This design was run with modified .lib files in place of the original ASAP7 PDK's. Gate delays, capacitances and power were changed (see the excerpt below), so these are not the results of the original ASAP7. The PDK's .lef, .gds and wire RC files are unchanged.

$ cat src/rtl/tournament_branch_predictor.sv
// ---------------------------------------------------------------------------
// tournament_branch_predictor
//
// Tournament direction predictor: a per-PC local-history predictor and a
// gshare global predictor, arbitrated by a per-PC chooser.
//
// - The IF prediction is produced combinationally from the current table state.
// - The indices and predictions used at IF are captured in an IF/ID snapshot.
//   Training strobes issued when the branch resolves in ID therefore update
//   exactly the entries that produced the prediction.
//
// Ports:
//   clk, rst                  clock, synchronous active-high reset
//   if_pc                     PC being fetched
//   if_id_load / if_id_flush  IF/ID snapshot load / flush (flush wins)
//   id_br_en                  resolved branch direction in ID
//   ghr_load, bht_load        shift id_br_en into GHR / local history
//   increment_pht             strengthen taken on local and global PHT entries
//   decrement_pht             strengthen not-taken on the same entries
//   increment_tournament_pht  move the chooser toward global
//   decrement_tournament_pht  move the chooser toward local
//   if_br_pr                  IF chosen prediction (combinational)
//   id_local_pr               snapshotted local prediction
//   id_global_pr              snapshotted global prediction
//   id_br_pr                  snapshotted chosen prediction
// ---------------------------------------------------------------------------
module tournament_branch_predictor #(
    parameter int GHR_WIDTH    = 8,
    parameter int BHT_IDX_BITS = 6,
    parameter int LHR_WIDTH    = 8
) (
    input  logic        clk,
    input  logic        rst,
    input  logic [31:0] if_pc,
    input  logic        if_id_load,
    input  logic        if_id_flush,
    input  logic        id_br_en,
    input  logic        ghr_load,
    input  logic        bht_load,
    input  logic        increment_pht,
    input  logic        decrement_pht,
    input  logic        increment_tournament_pht,
    input  logic        decrement_tournament_pht,
    output logic        if_br_pr,
    output logic        id_local_pr,
    output logic        id_global_pr,
    output logic        id_br_pr
);
    localparam int GPHT_ENTRIES = 1 << GHR_WIDTH;
    localparam int BHT_ENTRIES  = 1 << BHT_IDX_BITS;
    localparam int LPHT_ENTRIES = 1 << LHR_WIDTH;

    logic [GHR_WIDTH-1:0] ghr;
    logic [LHR_WIDTH-1:0] bht     [BHT_ENTRIES];
    logic [1:0]           lpht    [LPHT_ENTRIES];
    logic [1:0]           gpht    [GPHT_ENTRIES];
    logic [1:0]           chooser [GPHT_ENTRIES];

    // IF-side lookup
    logic [BHT_IDX_BITS-1:0] if_lidx;
    logic [LHR_WIDTH-1:0]    if_lhist;
    logic [GHR_WIDTH-1:0]    if_gidx;
    logic [GHR_WIDTH-1:0]    if_cidx;
    logic                    if_local_pr;
    logic                    if_global_pr;

    // IF/ID snapshot
    logic                    snap_valid;
    logic [BHT_IDX_BITS-1:0] snap_lidx;
    logic [LHR_WIDTH-1:0]    snap_lhist;
    logic [GHR_WIDTH-1:0]    snap_gidx;
    logic [GHR_WIDTH-1:0]    snap_cidx;
    logic                    snap_local_pr;
    logic                    snap_global_pr;
    logic                    snap_chosen_pr;

    // PC bits that no index uses
    logic unused_pc_bits;
    assign unused_pc_bits = ^{if_pc[31:GHR_WIDTH+2], if_pc[1:0]};

    assign if_lidx      = if_pc[BHT_IDX_BITS+1:2];
    assign if_lhist     = bht[if_lidx];
    assign if_local_pr  = lpht[if_lhist][1];
    assign if_cidx      = if_pc[GHR_WIDTH+1:2];
    assign if_gidx      = if_cidx ^ ghr;
    assign if_global_pr = gpht[if_gidx][1];
    assign if_br_pr     = chooser[if_cidx][1] ? if_global_pr : if_local_pr;

    assign id_local_pr  = snap_local_pr;
    assign id_global_pr = snap_global_pr;
    assign id_br_pr     = snap_chosen_pr;

    // 2-bit saturating counter step; opposing strobes cancel.
    function automatic logic [1:0] sat_step(input logic [1:0] cnt,
                                            input logic inc,
                                            input logic dec);
        logic [1:0] nxt;
        nxt = cnt;
        if (inc && !dec && cnt != 2'b11) nxt = cnt + 2'd1;
        if (dec && !inc && cnt != 2'b00) nxt = cnt - 2'd1;
        return nxt;
    endfunction

    // Table training. It is indexed only by the snapshot and gated by its valid bit.
    // An IF lookup in the same cycle sees the pre-update state.
    always_ff @(posedge clk) begin
        if (rst) begin
            ghr <= '0;
            for (int i = 0; i < BHT_ENTRIES; i++)  bht[i]  <= '0;
            for (int i = 0; i < LPHT_ENTRIES; i++) lpht[i] <= 2'b01;
            for (int i = 0; i < GPHT_ENTRIES; i++) begin
                gpht[i]    <= 2'b01;
                chooser[i] <= 2'b01;
            end
        end else if (snap_valid) begin
            if (ghr_load)
                ghr <= {ghr[GHR_WIDTH-2:0], id_br_en};
            if (bht_load)
                bht[snap_lidx] <= {bht[snap_lidx][LHR_WIDTH-2:0], id_br_en};
            lpht[snap_lhist]   <= sat_step(lpht[snap_lhist], increment_pht, decrement_pht);
            gpht[snap_gidx]    <= sat_step(gpht[snap_gidx], increment_pht, decrement_pht);
            chooser[snap_cidx] <= sat_step(chooser[snap_cidx],
                                           increment_tournament_pht,
                                           decrement_tournament_pht);
        end
    end

    // IF/ID snapshot. Flush has priority over load.
    // A flush clears the whole entry, so a flushed slot can never train.
    always_ff @(posedge clk) begin
        if (rst || if_id_flush) begin
            snap_valid     <= 1'b0;
            snap_lidx      <= '0;
            snap_lhist     <= '0;
            snap_gidx      <= '0;
            snap_cidx      <= '0;
            snap_local_pr  <= 1'b0;
            snap_global_pr <= 1'b0;
            snap_chosen_pr <= 1'b0;
        end else if (if_id_load) begin
            snap_valid     <= 1'b1;
            snap_lidx      <= if_lidx;
            snap_lhist     <= if_lhist;
            snap_gidx      <= if_gidx;
            snap_cidx      <= if_cidx;
            snap_local_pr  <= if_local_pr;
            snap_global_pr <= if_global_pr;
            snap_chosen_pr <= if_br_pr;
        end
    end

endmodule

$ cat config.mk
export PLATFORM = asap7
export DESIGN_NAME = tournament_branch_predictor
export DESIGN_NICKNAME = d
export VERILOG_FILES = /design/src/rtl/tournament_branch_predictor.sv
export SDC_FILE = /design/constraint.sdc
export NUM_CORES = 2
export LEC_CHECK = 0
export ABC_AREA = 0
export ABC_CLOCK_PERIOD_IN_PS = 457
export BC_NLDM_LIB_FILES = /design/modified/asap7sc7p5t_AO_RVT_FF_nldm_211120.lib /design/modified/asap7sc7p5t_INVBUF_RVT_FF_nldm_220122.lib /design/modified/asap7sc7p5t_OA_RVT_FF_nldm_211120.lib /design/modified/asap7sc7p5t_SIMPLE_RVT_FF_nldm_211120.lib /design/modified/asap7sc7p5t_SEQ_RVT_FF_nldm_220123.lib
export BUFFER_PORTS_ARGS = -buffer_cell BUFx2_ASAP7_75t_R
export CAP_MARGIN = 20
export CORE_UTILIZATION = 49
export CORNER = BC
export DETAILED_ROUTE_END_ITERATION = 10
export GPL_TIMING_DRIVEN = 0
export MAX_ROUTING_LAYER = M5
export PLACE_DENSITY_LB_ADDON = 0.08
export SYNTH_ARGS = -nofsm -noshare
export SYNTH_HDL_FRONTEND = slang
export SYNTH_SLANG_ARGS = --single-unit
$ cat constraint.sdc
# times in ps, capacitances in fF
create_clock -name clk -period 457 [get_ports clk]
set_input_delay 68.55 -clock clk [delete_from_list [all_inputs] [get_ports clk]]
set_output_delay 68.55 -clock clk [all_outputs]
set_load 10 [all_outputs]
$ cat asap7_excerpts/config.mk
# Some lines of asap7/config.mk
# The design's config.mk overrides what is set with ?=.
export DONT_USE_CELLS          = *x1p*_ASAP7* *xp*_ASAP7*
export DONT_USE_CELLS          += SDF* ICG*
export PLACE_DENSITY ?= 0.60
export MIN_ROUTING_LAYER       ?= M2
export MIN_CLK_ROUTING_LAYER   ?= M4
export MAX_ROUTING_LAYER       ?= M7
$ cat asap7_excerpts/tech.lef
# Some lines of asap7/lef/asap7_tech_1x_201209.lef
LAYER M1
  TYPE ROUTING ;
  DIRECTION VERTICAL ;
  PITCH 0.036 ;
  WIDTH 0.018 ;
END M1
LAYER M2
  TYPE ROUTING ;
  DIRECTION HORIZONTAL ;
  WIDTH 0.018 ;
  PITCH 0.045 0.036 ;
END M2
LAYER M3
  TYPE ROUTING ;
  DIRECTION VERTICAL ;
  PITCH 0.036 ;
  WIDTH 0.018 ;
END M3
LAYER M4
  TYPE ROUTING ;
  DIRECTION HORIZONTAL ;
  PITCH 0.048 ;
  WIDTH 0.024 ;
END M4
LAYER M5
  TYPE ROUTING ;
  DIRECTION VERTICAL ;
  PITCH 0.048 ;
  WIDTH 0.024 ;
END M5
LAYER M6
  TYPE ROUTING ;
  DIRECTION HORIZONTAL ;
  PITCH 0.064 ;
  WIDTH 0.032 ;
END M6
LAYER M7
  TYPE ROUTING ;
  DIRECTION VERTICAL ;
  PITCH 0.064 ;
  WIDTH 0.032 ;
  TYPE ROUTING ;
  DIRECTION VERTICAL ;
END M7
# Some lines of asap7/lef/asap7sc7p5t_28_R_1x_220121a.lef
SITE asap7sc7p5t
  CLASS CORE ;
  SIZE 0.054 BY 0.270 ;
END asap7sc7p5t
$ cat asap7_excerpts/setRC.tcl
# Some lines of asap7/setRC.tcl
# kohm/um and fF/um, for estimates until the routed wires are extracted.
set_layer_rc -layer M2 -resistance 4.62311E-02 -capacitance 1.84542E-01
set_layer_rc -layer M3 -resistance 3.63251E-02 -capacitance 1.53955E-01
set_layer_rc -layer M4 -resistance 2.03083E-02 -capacitance 1.89434E-01
set_layer_rc -layer M5 -resistance 1.93005E-02 -capacitance 1.71593E-01
set_layer_rc -layer M6 -resistance 1.18619E-02 -capacitance 1.76146E-01
set_layer_rc -layer M7 -resistance 1.25311E-02 -capacitance 1.47030E-01
set_wire_rc -signal -resistance 3.23151E-02 -capacitance 1.73323E-01
set_wire_rc -clock -resistance 5.13971E-02 -capacitance 1.44549E-01
$ cat asap7_excerpts/modified/cells.lib
/* modified .lib (not the original values) */
/* An excerpt, not the whole library; the values are the modified ones that the flow read. It holds,
   for a selection of cell families, the type with the most total area after synthesis. It also
   covers part of the worst setup path after layout. Delay tables are given for some arcs of that
   path, cut to the rows and columns near its slews and loads. Where several tables fit an arc's
   edges, the slowest sets its delay; tables that set no delay on this path are left out. Further
   tables are examples, with their first few index points only. All files have the units and
   conditions of the first. Other cells, attributes and tables are omitted. */
/* /design/modified/asap7sc7p5t_AO_RVT_FF_nldm_211120.lib (modified) */
library (asap7sc7p5t_AO_RVT_FF_nldm_211120) {
  delay_model : table_lookup;
  capacitive_load_unit (1,ff);
  leakage_power_unit : "1pW";
  time_unit : "1ps";
  voltage_unit : "1V";
  input_threshold_pct_fall : 50;
  input_threshold_pct_rise : 50;
  nom_voltage : 0.77;
  output_threshold_pct_fall : 50;
  output_threshold_pct_rise : 50;
  slew_lower_threshold_pct_fall : 10;
  slew_lower_threshold_pct_rise : 10;
  slew_upper_threshold_pct_fall : 90;
  slew_upper_threshold_pct_rise : 90;
  lu_table_template (delay_template_7x7_x1) {
    variable_1 : input_net_transition;
    variable_2 : total_output_net_capacitance;
  }
  cell (AO21x1_ASAP7_75t_R) {
    area : 0.08748;
    leakage_power () {
      value : 88.5763;
    }
    pin (Y) {
      direction : output;
      function : "(A1 * A2) + (B)";
      timing () {
        related_pin : "A2";
        timing_sense : positive_unate;
        timing_type : combinational;
        cell_rise (delay_template_7x7_x1) {
          index_1 ("5, 10, 20, 40");
          index_2 ("2.88, 5.76, 11.52");
          values ( \
            "13.1095, 18.497, 29.0895", \
            "14.0779, 19.469, 30.0677", \
            "15.6561, 21.0101, 31.5998", \
            "17.5791, 23.0645, 33.6904" \
          );
        }
      }
    }
    pin (A1) {
      direction : input;
      capacitance : 0.465006;
      rise_capacitance : 0.465006;
      fall_capacitance : 0.458698;
    }
    pin (A2) {
      direction : input;
      capacitance : 0.47563;
      rise_capacitance : 0.47563;
      fall_capacitance : 0.475501;
    }
    pin (B) {
      direction : input;
      capacitance : 0.475847;
      rise_capacitance : 0.470113;
      fall_capacitance : 0.475847;
    }
  }
  cell (AOI21x1_ASAP7_75t_R) {
    area : 0.11664;
    pin (Y) {
      direction : output;
      function : "(!A1 * !B) + (!A2 * !B)";
      timing () {
        related_pin : "B";
        timing_sense : negative_unate;
        timing_type : combinational;
        when : "(A1 * !A2)";
        cell_rise (delay_template_7x7_x1) {
          index_1 ("5, 10");
          index_2 ("0.72, 1.44, 2.88");
          values ( \
            "5.30197, 6.6292, 9.2603", \
            "6.33121, 7.67382, 10.2892" \
          );
        }
      }
    }
    pin (A1) {
      direction : input;
      capacitance : 0.929842;
      rise_capacitance : 0.91746;
      fall_capacitance : 0.929842;
    }
    pin (A2) {
      direction : input;
      capacitance : 0.817327;
      rise_capacitance : 0.81663;
      fall_capacitance : 0.817327;
    }
    pin (B) {
      direction : input;
      capacitance : 0.931215;
      rise_capacitance : 0.931215;
      fall_capacitance : 0.929347;
    }
  }
}
/* /design/modified/asap7sc7p5t_INVBUF_RVT_FF_nldm_220122.lib (modified) */
library (asap7sc7p5t_INVBUF_RVT_FF_nldm_211120) {
  lu_table_template (delay_template_7x7_x1) {
    variable_1 : input_net_transition;
    variable_2 : total_output_net_capacitance;
  }
  cell (BUFx2_ASAP7_75t_R) {
    area : 0.0729;
    leakage_power () {
      value : 119.161;
    }
    pin (Y) {
      direction : output;
      function : "A";
      timing () {
        related_pin : "A";
        timing_sense : positive_unate;
        timing_type : combinational;
        cell_fall (delay_template_7x7_x1) {
          index_1 ("5, 10, 20, 40, 80, 160");
          index_2 ("5.76, 11.52, 23.04");
          values ( \
            "15.3426, 20.8268, 31.4591", \
            "16.6147, 22.0972, 32.7414", \
            "19.093, 24.5421, 35.1804", \
            "23.0533, 28.5741, 39.2259", \
            "28.5142, 34.1878, 44.8114", \
            "36.2608, 42.0466, 52.7014" \
          );
        }
      }
    }
    pin (A) {
      direction : input;
      capacitance : 0.392389;
      rise_capacitance : 0.392389;
      fall_capacitance : 0.39216;
    }
  }
  cell (BUFx6f_ASAP7_75t_R) {
    area : 0.1458;
    pin (Y) {
      direction : output;
      function : "A";
      timing () {
        related_pin : "A";
        timing_sense : positive_unate;
        timing_type : combinational;
        cell_rise (delay_template_7x7_x1) {
          index_1 ("5, 10, 20, 40");
          index_2 ("5.76, 11.52, 23.04");
          values ( \
            "10.1739, 12.4945, 16.7567", \
            "11.4118, 13.7123, 17.9727", \
            "13.4301, 15.7405, 20.0268", \
            "16.2117, 18.5801, 22.8649" \
          );
        }
      }
    }
    pin (A) {
      direction : input;
      capacitance : 0.906549;
      rise_capacitance : 0.906549;
      fall_capacitance : 0.904142;
    }
  }
  cell (INVx1_ASAP7_75t_R) {
    area : 0.04374;
    leakage_power () {
      value : 48.272;
    }
    pin (Y) {
      direction : output;
      function : "!A";
      timing () {
        related_pin : "A";
        timing_sense : negative_unate;
        timing_type : combinational;
        cell_rise (delay_template_7x7_x1) {
          index_1 ("5, 10");
          index_2 ("0.72, 1.44, 2.88");
          values ( \
            "4.01549, 5.54232, 8.53211", \
            "5.15819, 6.84248, 9.8188" \
          );
        }
      }
    }
    pin (A) {
      direction : input;
      capacitance : 0.560647;
      rise_capacitance : 0.560616;
      fall_capacitance : 0.560647;
    }
  }
}
/* /design/modified/asap7sc7p5t_OA_RVT_FF_nldm_211120.lib (modified) */
library (asap7sc7p5t_OA_RVT_FF_nldm_211120) {
  lu_table_template (delay_template_7x7_x1) {
    variable_1 : input_net_transition;
    variable_2 : total_output_net_capacitance;
  }
  power_lut_template (power_template_7x7_x1) {
    variable_1 : input_transition_time;
    variable_2 : total_output_net_capacitance;
  }
  cell (OA21x2_ASAP7_75t_R) {
    area : 0.10206;
    leakage_power () {
      value : 142.072;
    }
    pin (Y) {
      direction : output;
      function : "(A1 * B) + (A2 * B)";
      timing () {
        related_pin : "B";
        timing_sense : positive_unate;
        timing_type : combinational;
        when : "(A1 * !A2)";
        cell_fall (delay_template_7x7_x1) {
          index_1 ("5, 10");
          index_2 ("2.88, 5.76, 11.52");
          values ( \
            "11.1193, 13.9495, 19.1872", \
            "12.3769, 15.2129, 20.4552" \
          );
        }
      }
      internal_power () {
        related_pin : "B";
        when : "(!A1 * A2)";
        rise_power (power_template_7x7_x1) {
          index_1 ("5, 10");
          index_2 ("1.44, 2.88, 5.76");
          values ( \
            "0.302907, 0.316925, 0.332546", \
            "0.294676, 0.307764, 0.324215" \
          );
        }
      }
    }
    pin (A1) {
      direction : input;
      capacitance : 0.593623;
      rise_capacitance : 0.585715;
      fall_capacitance : 0.593623;
    }
    pin (A2) {
      direction : input;
      capacitance : 0.62255;
      rise_capacitance : 0.62255;
      fall_capacitance : 0.622484;
    }
    pin (B) {
      direction : input;
      capacitance : 0.610868;
      rise_capacitance : 0.610868;
      fall_capacitance : 0.604082;
    }
  }
}
/* /design/modified/asap7sc7p5t_SIMPLE_RVT_FF_nldm_211120.lib (modified) */
library (asap7sc7p5t_SIMPLE_RVT_FF_nldm_250407) {
  lu_table_template (delay_template_7x7) {
    variable_1 : input_net_transition;
    variable_2 : total_output_net_capacitance;
  }
  power_lut_template (power_template_7x7) {
    variable_1 : input_transition_time;
    variable_2 : total_output_net_capacitance;
  }
  cell (AND2x2_ASAP7_75t_R) {
    area : 0.08748;
    cell_leakage_power : 89.5617;
    leakage_power () {
      value : 89.5617;
    }
    pin (Y) {
      direction : output;
      function : "(A * B)";
      timing () {
        related_pin : "A";
        timing_sense : positive_unate;
        timing_type : combinational;
        cell_rise (delay_template_7x7) {
          index_1 ("5, 10");
          index_2 ("1.44, 2.88");
          values ( \
            "13.1938, 15.453", \
            "14.0745, 16.3315" \
          );
        }
      }
    }
    pin (A) {
      direction : input;
      capacitance : 0.390214;
      rise_capacitance : 0.390214;
      fall_capacitance : 0.382423;
    }
    pin (B) {
      direction : input;
      capacitance : 0.398138;
      rise_capacitance : 0.397536;
      fall_capacitance : 0.398138;
    }
  }
  cell (NAND2x1_ASAP7_75t_R) {
    area : 0.08748;
    cell_leakage_power : 121.218;
    leakage_power () {
      value : 121.218;
    }
    pin (Y) {
      direction : output;
      function : "(!A) + (!B)";
      timing () {
        related_pin : "A";
        timing_sense : negative_unate;
        timing_type : combinational;
        cell_rise (delay_template_7x7) {
          index_1 ("5, 10");
          index_2 ("0.72, 1.44");
          values ( \
            "8.53043, 10.7329", \
            "10.3334, 12.549" \
          );
        }
      }
      internal_power () {
        related_pin : "B";
        rise_power (power_template_7x7) {
          index_1 ("5, 10, 20");
          index_2 ("0.72, 1.44");
          values ( \
            "0.32115, 0.351121", \
            "0.292908, 0.318911", \
            "0.282923, 0.298479" \
          );
        }
      }
    }
    pin (A) {
      direction : input;
      capacitance : 0.830815;
      rise_capacitance : 0.830815;
      fall_capacitance : 0.804889;
    }
    pin (B) {
      direction : input;
      capacitance : 0.832023;
      rise_capacitance : 0.830784;
      fall_capacitance : 0.832023;
    }
  }
  cell (NOR2x1_ASAP7_75t_R) {
    area : 0.08748;
    cell_leakage_power : 88.076;
    leakage_power () {
      value : 88.076;
    }
    pin (Y) {
      direction : output;
      function : "(!A * !B)";
      timing () {
        related_pin : "A";
        timing_sense : negative_unate;
        timing_type : combinational;
        cell_rise (delay_template_7x7) {
          index_1 ("5, 10");
          index_2 ("0.72, 1.44");
          values ( \
            "5.14832, 6.5817", \
            "6.07307, 7.5522" \
          );
        }
      }
    }
    pin (A) {
      direction : input;
      capacitance : 0.838869;
      rise_capacitance : 0.810618;
      fall_capacitance : 0.838869;
    }
    pin (B) {
      direction : input;
      capacitance : 0.850226;
      rise_capacitance : 0.850226;
      fall_capacitance : 0.848717;
    }
  }
  cell (OR2x2_ASAP7_75t_R) {
    area : 0.08748;
    pin (Y) {
      direction : output;
      function : "(A) + (B)";
      timing () {
        related_pin : "B";
        timing_sense : positive_unate;
        timing_type : combinational;
        cell_fall (delay_template_7x7) {
          index_1 ("10, 20, 40");
          index_2 ("1.44, 2.88");
          values ( \
            "13.9954, 15.9322", \
            "16.3885, 18.3144", \
            "20.0311, 22.0273" \
          );
        }
      }
    }
    pin (A) {
      direction : input;
      capacitance : 0.488001;
      rise_capacitance : 0.477284;
      fall_capacitance : 0.488001;
    }
    pin (B) {
      direction : input;
      capacitance : 0.486236;
      rise_capacitance : 0.486236;
      fall_capacitance : 0.48575;
    }
  }
  cell (OR3x1_ASAP7_75t_R) {
    area : 0.08748;
    cell_leakage_power : 107.754;
    leakage_power () {
      value : 107.754;
    }
    pin (Y) {
      direction : output;
      function : "(A) + (B) + (C)";
    }
    pin (A) {
      direction : input;
      capacitance : 0.555641;
      rise_capacitance : 0.555641;
      fall_capacitance : 0.554597;
    }
    pin (B) {
      direction : input;
      capacitance : 0.521209;
      rise_capacitance : 0.511241;
      fall_capacitance : 0.521209;
    }
    pin (C) {
      direction : input;
      capacitance : 0.549328;
      rise_capacitance : 0.538189;
      fall_capacitance : 0.549328;
    }
  }
  cell (XNOR2x2_ASAP7_75t_R) {
    area : 0.16038;
    pin (Y) {
      direction : output;
      function : "(A * B) + (!A * !B)";
      timing () {
        related_pin : "A";
        timing_sense : negative_unate;
        timing_type : combinational;
        when : "!B";
        cell_fall (delay_template_7x7) {
          index_1 ("20, 40, 80");
          index_2 ("1.44, 2.88, 5.76");
          values ( \
            "28.2334, 30.7988, 35.0457", \
            "31.4746, 34.0404, 38.2794", \
            "35.9253, 38.4857, 42.7374" \
          );
        }
      }
    }
    pin (A) {
      direction : input;
      capacitance : 1.00648;
      rise_capacitance : 1.00052;
      fall_capacitance : 1.00648;
    }
    pin (B) {
      direction : input;
      capacitance : 0.943336;
      rise_capacitance : 0.943336;
      fall_capacitance : 0.853942;
    }
  }
  cell (XOR2x2_ASAP7_75t_R) {
    area : 0.16038;
    cell_leakage_power : 280.742;
    leakage_power () {
      value : 280.742;
    }
    pin (Y) {
      direction : output;
      function : "(A * !B) + (!A * B)";
    }
    pin (A) {
      direction : input;
      capacitance : 0.926118;
      rise_capacitance : 0.854409;
      fall_capacitance : 0.926118;
    }
    pin (B) {
      direction : input;
      capacitance : 1.00602;
      rise_capacitance : 1.00602;
      fall_capacitance : 0.999936;
    }
  }
}
/* /design/modified/asap7sc7p5t_SEQ_RVT_FF_nldm_220123.lib (modified) */
library (asap7sc7p5t_SEQ_RVT_FF_nldm_220123) {
  lu_table_template (delay_template_7x7) {
    variable_1 : input_net_transition;
    variable_2 : total_output_net_capacitance;
  }
  power_lut_template (passive_power_template_7x1) {
    variable_1 : input_transition_time;
  }
  cell (DFFHQNx1_ASAP7_75t_R) {
    area : 0.2916;
    leakage_power () {
      value : 296.875;
    }
    pin (QN) {
      direction : output;
      function : "IQN";
      timing () {
        related_pin : "CLK";
        timing_sense : non_unate;
        timing_type : rising_edge;
        cell_rise (delay_template_7x7) {
          index_1 ("5, 10");
          index_2 ("0.72, 1.44, 2.88");
          values ( \
            "34.7675, 38.1988, 43.8089", \
            "36.3876, 39.7779, 45.3944" \
          );
        }
      }
    }
    pin (CLK) {
      direction : input;
      capacitance : 0.53245;
      rise_capacitance : 0.527798;
      fall_capacitance : 0.53245;
      internal_power () {
        when : "(!D * !QN)";
        fall_power (passive_power_template_7x1) {
          index_1 ("5, 10");
          values ( \
            "1.2336, 1.22364" \
          );
        }
      }
    }
    pin (D) {
      direction : input;
      capacitance : 0.633777;
      rise_capacitance : 0.633777;
      fall_capacitance : 0.631641;
    }
    ff (IQN,IQNN) {
      clocked_on : "CLK";
      next_state : "!D";
    }
  }
}
(results with the modified .lib)
[The excerpt's cells in the synthesized netlist]
Instances and area
  DFFHQNx1: number 2108, area of all instances 614.693 um2
  OA21x2: number 2056, area of all instances 209.835 um2
  NAND2x1: number 1924, area of all instances 168.312 um2
  OR3x1: number 1212, area of all instances 106.026 um2
  BUFx2: number 1350, area of all instances 98.415 um2
  AO21x1: number 1072, area of all instances 93.779 um2
  INVx1: number 1883, area of all instances 82.362 um2
  AND2x2: number 597, area of all instances 52.226 um2
  NOR2x1: number 155, area of all instances 13.559 um2
  OR2x2: number 54, area of all instances 4.724 um2
  AOI21x1: number 22, area of all instances 2.566 um2
  BUFx6f: number 10, area of all instances 1.458 um2
  XOR2x2: number 8, area of all instances 1.283 um2
  XNOR2x2: number 6, area of all instances 0.962 um2
  other types (29): number 3142, area of all instances 372.884 um2
  total: number 15599, area of all instances 1823.083 um2

[Worst setup path after layout, arc by arc]
Extracted parasitics: loads include the wires, and delays are computed at the effective capacitance, not at the whole load.
Start of the path
  kind: input to output
  arrival at the input port: 68.6 ps
Arcs
  BUFx6f: timing arc A to Y, edge in and out rise to rise, input wire delay 0.1 ps, slew at the input 0.2 ps, fanout 9, load 13.28 fF, arc delay 9.6 ps
  BUFx6f: timing arc A to Y, edge in and out rise to rise, input wire delay 4.8 ps, slew at the input 20.4 ps, fanout 10, load 11.37 fF, arc delay 14.1 ps
  BUFx4f: timing arc A to Y, edge in and out rise to rise, input wire delay 3.4 ps, slew at the input 16.6 ps, fanout 10, load 20.12 fF, arc delay 17.1 ps
  XNOR2x2: timing arc A to Y, edge in and out rise to fall, input wire delay 14.4 ps, slew at the input 51.3 ps, fanout 5, load 4.94 fF, arc delay 37.6 ps
  BUFx2: timing arc A to Y, edge in and out fall to fall, input wire delay 1.1 ps, slew at the input 19.8 ps, fanout 10, load 15.88 fF, arc delay 25.7 ps
  BUFx2: timing arc A to Y, edge in and out fall to fall, input wire delay 7.6 ps, slew at the input 43.1 ps, fanout 10, load 14.09 fF, arc delay 25.7 ps
  BUFx3: timing arc A to Y, edge in and out fall to fall, input wire delay 6.6 ps, slew at the input 40.0 ps, fanout 10, load 13.75 fF, arc delay 24.6 ps
  OA211x2: timing arc C to Y, edge in and out fall to fall, input wire delay 0.5 ps, slew at the input 23.0 ps, fanout 1, load 0.57 fF, arc delay 23.7 ps
  AO21x1: timing arc B to Y, edge in and out fall to fall, input wire delay 0.0 ps, slew at the input 6.8 ps, fanout 1, load 0.59 fF, arc delay 10.5 ps
  OA211x2: timing arc A2 to Y, edge in and out fall to fall, input wire delay 0.0 ps, slew at the input 4.9 ps, fanout 1, load 1.08 fF, arc delay 16.3 ps
  AOI21x1: timing arc B to Y, edge in and out fall to rise, input wire delay 0.1 ps, slew at the input 7.8 ps, fanout 1, load 1.97 fF, arc delay 8.1 ps
  AO21x1: timing arc A2 to Y, edge in and out rise to rise, input wire delay 0.4 ps, slew at the input 15.5 ps, fanout 1, load 3.50 fF, arc delay 15.6 ps
  OAI21x1: timing arc A2 to Y, edge in and out rise to fall, input wire delay 1.3 ps, slew at the input 18.2 ps, fanout 1, load 0.91 fF, arc delay 6.5 ps
  OA211x2: timing arc A2 to Y, edge in and out fall to fall, input wire delay 0.1 ps, slew at the input 10.0 ps, fanout 1, load 1.46 fF, arc delay 17.9 ps
  AO21x1: timing arc B to Y, edge in and out fall to fall, input wire delay 0.2 ps, slew at the input 8.6 ps, fanout 3, load 6.25 fF, arc delay 19.0 ps
  OR2x2: timing arc B to Y, edge in and out fall to fall, input wire delay 2.5 ps, slew at the input 27.1 ps, fanout 1, load 0.77 fF, arc delay 16.8 ps
  OA21x2: timing arc B to Y, edge in and out fall to fall, input wire delay 0.1 ps, slew at the input 5.3 ps, fanout 1, load 3.22 fF, arc delay 11.1 ps
  BUFx6f: timing arc A to Y, edge in and out fall to fall, input wire delay 1.1 ps, slew at the input 10.8 ps, fanout 1, load 10.15 fF, arc delay 13.1 ps
At the end point
  data arrival time: 426.9 ps
  required time: 388.4 ps
  slack: -38.4 ps

(results with the modified .lib)
==> results.md <==
- Worst Skew: 9.57 ps
- Worst Tran Pin Value: 120 ps
- HPWL Detailed: 57.6 mm
- Final setup vio count: 1
- Placed cells: 16300
- CTS tree: built
- Post-route ant nets: 0
- Syn_area_per_cell: 0.117 um2
- CTS sink cnt: 2108
- RSZ-0062 raised after global routing: true
- Initial DRT Pass Iterations: 6
- Starting Density: 49.2%
- Ports: 47
- Bufs on Longest Clock Path: 4
- Total power: 24.7 mW
- Number of global-route vias before repair: 129000
- Status: complete, but fails checks
- Share of layout cells above drive strength 1: 37.6%
- Async S/R FF share, synth: 0%
- Total CTS buffers: 163
- Iter 0 DRT Violations: 4881
- Mapped Area: 0.00182 mm2
- Setup slack after layout: -38.4 ps
- Final Hold Vio Count: 0
- Clock latency on the worst-skew pair: 82 ps
- Yosys warnings: 1
- Violated checks: setup timing
- Cells after Synth: 15600
- Final Cycle Share: 108%
- H-tree Lvls: 4
- Post-detailed-route wirelength per cell: 4.88 um
- Clock transition at path regs: 9 ps
- Hold Path Class: input pin to flip-flop
- Synth-to-Final Area Change: 6.18%
- Die Wd: 63.0 um
- Total GRT Usage: 30.2%
- Final Max Slew Viols: 0
- Top cells by area, synth: DFFHQNx1, OA21x2, NAND2x1
- Die H: 63.0 um
- Seq pwr share: 47.9%
- Core Area: 0.00370 mm2
- Fmax: 2020 MHz
- Top_reg_cell synth: DFFHQNx1
- Clock power frac: 39.2%
- Routability cong.: 0.816
- DP Area: 0.00184 mm2
- Critical path class: input pin to output pin
- Sequential share of the synthesized area: 33.7%
- Most frequent cells in the layout: DFFHQNx1, OA21x2, NAND2x1
- Leading area contributor after synthesis: DFFHQNx1
- Design Area, Final: 0.00194 mm2
- P_sw: 4.69 mW
- Post-synthesis cell type count: 43
- Fin cells: 16600
- Pre-CTS WS: -70.9 ps
- Syn Nets: 15600
- Switching part of the total: 19.0%
- Gr ovfl total: 0
- Via count: 168000
- Largest net degree at the start of global routing: 20
- Hold Path Stages: 3
- Commonest non-fill, non-tap cell in the layout: DFFHQNx1
- Yosys reg bits: 2108
- CP required: 388 ps
- Top cell type's share of synthesized area: 33.7%
- Final WL: 81.3 mm
- Via/cell ratio: 10.1
- IR Drop Worst-Case VDD: 5.47 mV
- Worst Path Max Fanout: 10
- Tmin final: 495 ps
- IO buf count: 15
- Slew headroom: 62.6%
- Max_cap viols: 0
- CP Launch Type: input pin
- # DRC: 0
- Clock root buffer: BUFx16f
- Final core occ: 52.3%
- Fin nets: 15900
- Worst path arrival time: 427 ps
- First-pass GRT wire length: 105 mm
- Worst reg-to-reg path cell count: 15
- Rows: 225
- PwrDens: 12800 mW/mm2
- CP endpoint kind: output pin
- Combinational share of power: 12.9%
- Pint: 20.0 mW
- Ant. Diodes: 0
- Static leakage power: 2090 nW
- Fill cells: 20700
- Die area: 0.00397 mm2
[metal layers]
metal / wire length (um) / global-route usage (%) / part of all wire (%) / vias up
M1: - / - / - / 53900
M5: 2620 / 4.12 / 3.2 / 0
M4: 14000 / 8.76 / 17 / 1994
M6: 0 / - / 0 / 0
M3: 38400 / 47.6 / 47 / 18600
M7: 0 / - / 0 / -
M2: 26300 / 52.5 / 32 / 93600
[path summary, 6_finish.rpt]
kind | from | endpoint | slack, ps
setup reg to reg | flip-flop | bht[63][5]$_SDFFCE_PN0P_ | 46
hold / removal | ghr_load | ghr[6]$_SDFFE_PP0P_ | 17
setup / recovery | if_pc[3] | if_br_pr | -38
hold reg to reg | bht[35][7]$_SDFFCE_PN0P_ | bht[35][7]$_SDFFCE_PN0P_ | 42
[metrics by stage]
stage          hold slack [ps]  setup TNS, ps
6_report                  17.3          -38.4
5_1_grt                   13.7          -34.7
4_1_cts                   3.98          -32.2
3_5_place_dp              41.9          -70.9
3_3_place_gp              41.6          -83.1
2_1_floorplan             40.6              0
[cells in the mapped netlist (10+ instances only)]
master / count
OA211x2: 1403
AO221x1: 10
DFFHQNx1: 2108
AO21x1: 1072
NAND3x1: 303
AOI21x1: 22
INVx1: 1883
OR2x2: 54
AO32x1: 367
BUFx3: 92
OA21x2: 2056
AND4x1: 13
AND3x1: 272
OA33x2: 52
AOI211x1: 18
OR4x1: 10
AND2x2: 597
OR3x1: 1212
NOR2x1: 155
NAND2x1: 1924
OAI21x1: 544
BUFx6f: 10
BUFx2: 1350
[cell type report]
cell class                      count  area, um2  share of cell area [%]
Clock inverter                    120       8.91                   0.460
Sequential cell                  2108        615                    31.8
Tap cell                          677       19.7                    1.02
Multi-Input combinational cell  10100       1020                    52.6
Timing Repair Buffer               74       6.93                   0.358
Inverter                         1885       82.6                    4.27
Buffer                           1462        113                    5.82
Clock buffer                      170       72.4                    3.74
[kinds of logic (layout without fill, tap and decap cells)]
logic type	Yosys count	after routing	synth area share, %
AO/OA/AOI/OAI	5569	5569	32.5
AND/OR/NAND/NOR	4561	4561	23.2
flip-flops	2108	2108	33.7
buffers and inverters	3347	3711	10.5
XOR/XNOR	14	14	0.123
[what timing repair did]
| action | CTS | global route |
|---|---|---|
| setup endpoints to repair | 1 | 1 |
| setup buffers | 36 | 16 |
| hold buffers | 1 | 0 |
| cloned | 1 | 5 |
| resized for setup | 88 | 61 |
| hold endpoints to repair | 6 | 0 |
| pin swaps | 19 | 20 |
[power by group through the flow]
stage	registers (mW)	logic, mW	clock network (mW)
2_1_floorplan	12.2	2.20	0
3_3_place_gp	12.2	2.96	0
3_5_place_dp	12.2	2.96	0
4_1_cts	11.9	3.01	9.59
5_1_grt	11.8	3.15	9.80
6_report	11.8	3.19	9.68
[flip-flops by register name, summed over array words and instances, names as in the netlist, named ones only]
| name | count |
|---|---|
| ghr | 8 |
| snap_valid | 1 |
| id_global_pr | 1 |
| snap_lidx | 5 |
| id_br_pr | 1 |
| snap_cidx | 3 |
| gpht | 512 |
| snap_gidx | 8 |
| bht | 512 |
| chooser | 512 |
| lpht | 512 |
| id_local_pr | 1 |
| snap_lhist | 8 |
[worst max-delay path: stages]
cell and delay [ps]:
BUFx6f 10, BUFx6f 14, BUFx4f 17, XNOR2x2 38, BUFx2 26, BUFx2 26, BUFx3 25, OA211x2 24
AO21x1 11, OA211x2 16, AOI21x1 8, AO21x1 16, OAI21x1 7, OA211x2 18, AO21x1 19, OR2x2 17
OA21x2 11, BUFx6f 13
Note: power is estimated with default switching activity, not from simulation.
